[config.mk]
export PLATFORM = ihp-sg13g2
export DESIGN_NAME = serial_add
export DESIGN_NICKNAME = d
export VERILOG_FILES = /design/src/rtl/serial_add_pkg.sv /design/src/rtl/serial_add_full_add.sv /design/src/rtl/serial_add.sv
export SDC_FILE = /design/constraint.sdc
export NUM_CORES = 1
export LEC_CHECK = 0
export BUFFER_PORTS_ARGS = -buffer_cell sg13g2_buf_2
export CAP_MARGIN = 10
export CORE_ASPECT_RATIO = 2
export CORE_UTILIZATION = 40
export DETAILED_ROUTE_END_ITERATION = 12
export PLACE_DENSITY = 0.68
export SLEW_MARGIN = 40
export SYNTH_ARGS = -nofsm -noshare
export SYNTH_HDL_FRONTEND = slang
export SYNTH_SLANG_ARGS = --single-unit
[constraint.sdc]
create_clock -name clk -period 1.6 [get_ports clk]
set_clock_uncertainty 0.1 [all_clocks]
set_input_delay 0.48 -clock clk [delete_from_list [all_inputs] [get_ports clk]]
set_output_delay 0.48 -clock clk [all_outputs]
set_load 0.05 [all_outputs]
[src/rtl/serial_add_pkg.sv]
// Shared definitions for the bit-serial adder: FSM state encoding and
// the width helper for the bit counter.
package serial_add_pkg;

    typedef enum logic {
        ST_IDLE = 1'b0,
        ST_RUN  = 1'b1
    } state_t;

    // Counter must hold 0..WIDTH-1; sized with one spare code for clarity.
    function automatic int cnt_width(input int width);
        return $clog2(width + 1);
    endfunction

endpackage

[src/rtl/serial_add_full_add.sv]
// One-bit full adder slice; the serial adder runs every bit through
// a single instance of this cell.
module serial_add_full_add (
    input  logic x,
    input  logic y,
    input  logic ci,
    output logic s,
    output logic co
);

    assign s  = x ^ y ^ ci;
    assign co = (x & y) | (ci & (x ^ y));

endmodule

[src/rtl/serial_add.sv]
// Bit-serial WIDTH-bit adder: captures operands on start, adds one bit
// per clock LSB first, and presents {cout,sum} with a one-cycle done pulse.
//
// state   | meaning
// --------+------------------------------------------------------------
// ST_IDLE | waiting for start; sum/cout hold the last completed result
// ST_RUN  | adding bit cnt of the captured operands, carry in c_reg
module serial_add #(
    parameter int WIDTH = 8
) (
    input  logic             clk,
    input  logic             rst,
    input  logic             start,
    input  logic [WIDTH-1:0] a,
    input  logic [WIDTH-1:0] b,
    input  logic             cin,
    output logic             busy,
    output logic             done,
    output logic [WIDTH-1:0] sum,
    output logic             cout
);
    import serial_add_pkg::*;

    localparam int             CW   = cnt_width(WIDTH);
    localparam logic [CW-1:0]  LAST = CW'(WIDTH - 1);

    state_t           state;
    logic [WIDTH-1:0] a_sh;
    logic [WIDTH-1:0] b_sh;
    logic [WIDTH-1:0] sum_sh;
    logic [WIDTH-1:0] sum_nx;
    logic [CW-1:0]    cnt;
    logic             c_reg;
    logic             s;
    logic             co;

    serial_add_full_add u_fa (
        .x  (a_sh[0]),
        .y  (b_sh[0]),
        .ci (c_reg),
        .s  (s),
        .co (co)
    );

    // New bit enters at the MSB; written this way so WIDTH=1 needs no slice.
    always_comb begin
        sum_nx            = sum_sh >> 1;
        sum_nx[WIDTH-1]   = s;
    end

    always_ff @(posedge clk) begin
        if (rst) begin
            state  <= ST_IDLE;
            busy   <= 1'b0;
            done   <= 1'b0;
            sum    <= '0;
            cout   <= 1'b0;
            a_sh   <= '0;
            b_sh   <= '0;
            sum_sh <= '0;
            cnt    <= '0;
            c_reg  <= 1'b0;
        end else begin
            done <= 1'b0;
            case (state)
                ST_IDLE: begin
                    if (start) begin
                        a_sh  <= a;
                        b_sh  <= b;
                        c_reg <= cin;
                        cnt   <= '0;
                        busy  <= 1'b1;
                        state <= ST_RUN;
                    end
                end
                ST_RUN: begin
                    a_sh   <= a_sh >> 1;
                    b_sh   <= b_sh >> 1;
                    sum_sh <= sum_nx;
                    c_reg  <= co;
                    cnt    <= cnt + 1'b1;
                    if (cnt == LAST) begin
                        sum   <= sum_nx;
                        cout  <= co;
                        done  <= 1'b1;
                        busy  <= 1'b0;
                        state <= ST_IDLE;
                    end
                end
                default: state <= ST_IDLE;
            endcase
        end
    end

endmodule

==> run_results.csv, run 1 <==
group,metric,value,unit
drt,via_per_inst,4.87,
cts,cts_resized,0,
synth,yosysTopAreaCell,"dfrbpq_1",
placed_design,port_buffers,30,
synth,ys.flop_type,"dfrbpq_1",
timing,finalWorstSetupSlack,453,ps
die,initial_core_util,41.2,%
synth,yosys_register_bits,40,
cts,postCtsHoldBufs,0,
synth,yosysTopAreaCellShare,56.7,%
global_routing,grt_start_max_net_pins,9,
setup_path,worstRegToRegCells,5,
setup_path,reg2reg_to,"sum[7]$_SDFFE_PP0P_",
die,die_h,166,µm
finish,drive_above_1_share,15.7,%
drt,drc,0,
cts,clockBufferDepth,2,
die,core_area,8390,µm²
setup_path,reg2reg_from,"cnt[0]$_SDFFE_PP0P_",
drt,drt_wl_total,5390,µm
setup_path,cp.arrival,570,ps
die,nWellTaps,0,
cts,root_buffer,"buf_4",
placed_design,post_dp_cell_area,4000,µm²
setup_path,slowest_delay,190,ps
cts,clk_latency,230,ps
drt,num_vias,1364,
timing,drv_fanout,0,
die,row_count,34,
setup_path,worstSetupStartpointType,"flip-flop",
drt,ant_nets,0,
finish,final_area,4130,µm²
global_routing,antenna_found_initial,0,
global_routing,grt_pass1_vias,1453,
worst_hold_path,min_path_type,"reg -> reg",
status,outcome,"finished, final reports clean",
setup_path,cp.required,1020,ps
worst_hold_path,hold_start,"busy$_SDFFE_PP0P_",
synth,synth_area,3460,µm²
power,powerDensity,473,nW/µm²
cts,tritoncts,"built",
cts,cts_setup_buffers,0,
setup_path,worst-setup-path-type,"reg -> out",
cts,htreeDepth,3,
synth,netlist_top_cells_count,"nand2_1, dfrbpq_1, a21oi_1, mux2_1",
setup_path,reg2reg_slack,530,ps
setup_path,crit_buf_inv,1,
timing,finalCritPeriodShare,71.7,%
synth,yosysSeqAreaShare,56.7,%
setup_path,cp_slowest_cell,"dfrbpq_1",
timing,timing.setup.tns,0,ps
global_routing,grt_remaining_overflow,0,
placed_design,hpwl,4230,µm
timing,final_max_slew_viol_count,0,
power,p_leak,276,nW
timing,rsz0062_at_grt,"no",
drt,avgRoutedWirePerCell,19.3,µm
timing,maxSlewHeadroom,93.1,%
synth,ys_warn_count,1,
synth,synth.area.top_cells,"dfrbpq_1, nand2_1, a21oi_1",
synth,synth_most_common_cell,"nand2_1",
flow_run,drv_cap,0,
setup_path,path_cells,"buf_2",
timing,finalHoldViolations,0,
worst_hold_path,min_to,"busy$_SDFFE_PP0P_",
cts,cts.clk_slew.worst_paths,40,ps
drt,drt_pass1_iterations,4,
finish,final_net_count,302,
finish,areaGrowthSynthToFinish,19.5,%
global_routing,grt_pass1_wl,8910,µm
timing,worst_slew_pin_slew,173,ps
placed_design,place.gp.congestion,0.490,
cts,cts.sinks,40,
finish,largest_registers,"a_sh x8, b_sh x8, sum x8",
synth,synth_cells,198,
timing,post-route-min-period,1150,ps
die,die_w,101,µm
finish,fin_util,49.2,%
synth,synth.avg_cell_area,17.5,µm²
cts,cts_buffers,9,
power,ir_drop,0.00333,V
global_routing,grt_usage,5.04,%
die,die_area,16800,µm²
setup_path,crit_fanout,2,
timing,setup_viol,0,
setup_path,end_kind,"output pin",
synth,ys_types,25,
setup_path,cp_top_family,"flip-flops",
drt,drtIter0Drc,52,
power,power.total,1.95,mW
die,io_pins,31,
worst_hold_path,hold_depth,2,
timing,max_freq,872,MHz
finish,num_antenna_cells,0,
placed_design,dp_slack,332,ps
## cell families (layout without fill, tap and decap cells)
kind of cell    Yosys count  after routing  share of synthesized area, %
flops                    40             40                          56.7
xor+xnor                  5              5                          2.10
other cells               1             40                         0.210
mux                      15             15                          7.87
buf+inv                  25             68                          6.14
compound gates           42             42                          11.2
simple gates             70             70                          15.8
## final cells by class
cell class	instances	area, µm²
multi-input combinational	132	1280
inverter	12	72.6
tie	40	290
timing repair buffer	47	399
fill	520	4260
sequential	40	1960
clock buffer	9	131
## through the flow
stage	instances	hold slack, ps
final	280	183
after global routing	280	201
after CTS	280	187
after detailed placement	271	173
after global placement	271	173
after floorplan	237	174
## power breakdown
group	internal (mW)	switching (mW)
Combinational	0.0584	0.0702
Clock	0.206	0.216
Sequential	1.39	0.0139
Total	1.65	0.300
## worst reg2reg max path, delay by kind of cell, from the launching register on
family	cells	stage delay [ps]
AO/OA/AOI/OAI	1	90
buffers and inverters	2	220
flip-flops	1	230
AND/OR/NAND/NOR	2	320
## routing by layer
metal   vias to the layer above  track usage, %  routed length, µm
Metal1                      801               -                  -
Metal5                        -               0                  0
Metal2                      557            14.5               3430
Metal3                        6            6.35               1940
Metal4                        0               0                 18
## worst max path at each step
stage | end | startpoint | slack [ps] | depth (start not counted)
after global placement | c_reg$_SDFFE_PP0P_ | start | 340 | 6
after CTS | sum[5] | sum[5]$_SDFFE_PP0P_ | 430 | 1
after detailed placement | c_reg$_SDFFE_PP0P_ | start | 330 | 6
after floorplan | c_reg$_SDFFE_PP0P_ | start | 520 | 5
final | sum[5] | sum[5]$_SDFFE_PP0P_ | 450 | 1
after global routing | sum[0] | sum[0]$_SDFFE_PP0P_ | 390 | 1
## placed cells by master (no fill, tap or decap), types with 2 or more instances in the layout
cell	count
a21o_1	2
a21oi_1	30
and2_1	4
buf_1	15
buf_2	32
buf_4	9
dfrbpq_1	40
inv_1	10
mux2_1	15
nand2_1	51
nand3_1	3
nor2_1	4
nor3_1	3
o21ai_1	10
tiehi	40
xnor2_1	4
Power figures use the tool's default switching activity.
==> run 2: changes to the inputs <==
clock period = 1.1 ns   (was 1.6 ns; I/O delays follow)
==> run 2 against run 1 <==
Against the previous run:
- clock power grew 44%
- critical endpoint is now cout$_SDFFE_PP0P_
- final area grew 1.6%
- combinational power grew 53%
- clock-buffer cell count is the same
- via count grew 4.8%
- routed wire length grew 0.46%
- critical path depth grew 3
- non-clock buffer count grew 5
- worst hold slack lost 22 ps
- worst setup slack lost 360 ps
- final cell count grew 1.8%
- utilization grew 0.78 points
==> run_results.csv, run 2 (synthesis results as in run 1) <==
group,metric,value,unit
drt,metal4_length,166,µm
placed_design,hpwl,4300,µm
cts,postCtsHoldBufs,0,
drt,drc,0,
placed_design,post_dp_cell_area,4060,µm²
power,p_int,2.41,mW
drt,drtIter0Drc,45,
drt,avgRoutedWirePerCell,19.0,µm
status,outcome,"finished, final reports clean",
cts,root_buffer,"buf_4",
global_routing,grt_remaining_overflow,0,
timing,post-route-min-period,1010,ps
timing,finalCritPeriodShare,91.9,%
die,die_w,101,µm
drt,drt_wl_total,5420,µm
power,combPwrFrac,6.9,%
finish,areaGrowthSynthToFinish,21.4,%
power,p_leak,270,nW
global_routing,grt_pass1_vias,1435,
die,nWellTaps,0,
drt,wl_metal3,1950,µm
drt,wl_metal2,3300,µm
timing,max_freq,989,MHz
cts,cts_buffers,9,
drt,num_vias,1430,
die,core_area,8390,µm²
timing,timing.setup.tns,0,ps
drt,ant_nets,0,
power,clockPowerShare,21.4,%
placed_design,port_buffers,30,
finish,largest_registers,"a_sh x8, b_sh x8, sum x8",
timing,whs,160,ps
finish,drive_above_1_share,17.2,%
drt,drt_pass1_iterations,4,
global_routing,grt_start_max_net_pins,9,
cts,tritoncts,"built",
global_routing,antenna_found_initial,0,
power,power.total,2.85,mW
power,power_switching,0.433,mW
finish,layout_commonest_cell,"nand2_1",
setup_path,cp.arrival,1000,ps
global_routing,grt_usage,5.02,%
timing,rsz0062_at_grt,"no",
timing,worst_slew_pin_slew,155,ps
finish,num_antenna_cells,0,
cts,clockBufferDepth,2,
setup_path,worstSetupStartpointType,"flip-flop",
setup_path,worst-setup-path-type,"reg -> reg",
finish,final_cell_mix,"nand2_1, tiehi, dfrbpq_1",
global_routing,grt_pass1_wl,8880,µm
finish,final_area,4200,µm²
timing,finalHoldViolations,0,
die,die_area,16800,µm²
die,io_pins,31,
timing,setup_viol,0,
setup_path,end_kind,"flip-flop",
power,share_seq_of_total_power,71.7,%
timing,maxSlewHeadroom,93.8,%
timing,drv_fanout,0,
cts,htreeDepth,3,
finish,final_net_count,307,
cts,cts.clk_slew.worst_paths,40,ps
die,die_h,166,µm
die,row_count,34,
power,ir_drop,0.00472,V
cts,clk_latency,220,ps
setup_path,cp.required,1090,ps
placed_design,place.gp.congestion,0.480,
timing,final_max_slew_viol_count,0,
worst_hold_path,min_path_type,"in -> reg",
drt,via_per_inst,5.02,
power,powerDensity,678,nW/µm²
setup_path,crit_fanout,7,
cts,cts.sinks,40,
flow_run,drv_cap,0,
die,initial_core_util,41.2,%
power,swShare,15.2,%
run 2: cell type report:
type,instances,area (µm²)
clock buffer,9,131
tie,40,290
fill,538,4190
multi-input combinational,132,1280
inverter,12,72.6
sequential,40,1960
timing repair buffer,52,463
run 2: final timing paths:
path	cells past startpoint	from	to	slack [ps]
worst max-delay path	4	cnt[1]$_SDFFE_PP0P_	cout$_SDFFE_PP0P_	90
worst min-delay path	2	rst	cnt[3]$_SDFFE_PP0P_	160
worst min register to register	2	sum[1]$_SDFFE_PP0P_	sum[1]$_SDFFE_PP0P_	180
worst max register to register	4	cnt[1]$_SDFFE_PP0P_	cout$_SDFFE_PP0P_	90
run 2: routing by layer:
metal	vias to the layer above	GRT usage, %	part of all wire [%]
Metal1	813	-	-
Metal2	587	14.5	61
Metal3	30	6.24	36
Metal4	0	0.0825	3.1
Metal5	-	0	0
run 2: critical path: stages, from the launching register on:
cell and delay, ps:
dfrbpq_1 230, and3_1 180, nand3b_1 110, buf_2 150, o21ai_1 110
run 2: timing repair:
item | 4_1_cts | 5_1_grt
resized for setup | 0 | 2
setup endpoints to repair | 0 | 2
setup buffers | 0 | 0
run 2: power by group through the flow:
stage | combinational [mW] | clock [mW] | sequential (mW)
after floorplan | 0.137 | 0 | 2.06
after global placement | 0.194 | 0 | 2.06
after detailed placement | 0.195 | 0 | 2.06
after CTS | 0.196 | 0.631 | 2.04
after global routing | 0.223 | 0.697 | 2.04
final | 0.197 | 0.608 | 2.04
run 2: per-stage QoR:
stage,std cells,utilization (%),worst slack (ps)
6_report,285,50.0,89.1
5_1_grt,285,50.0,14.0
4_1_cts,285,50.0,70.2
3_5_place_dp,276,48.4,22.8
3_3_place_gp,276,48.4,34.8
2_1_floorplan,237,-,171
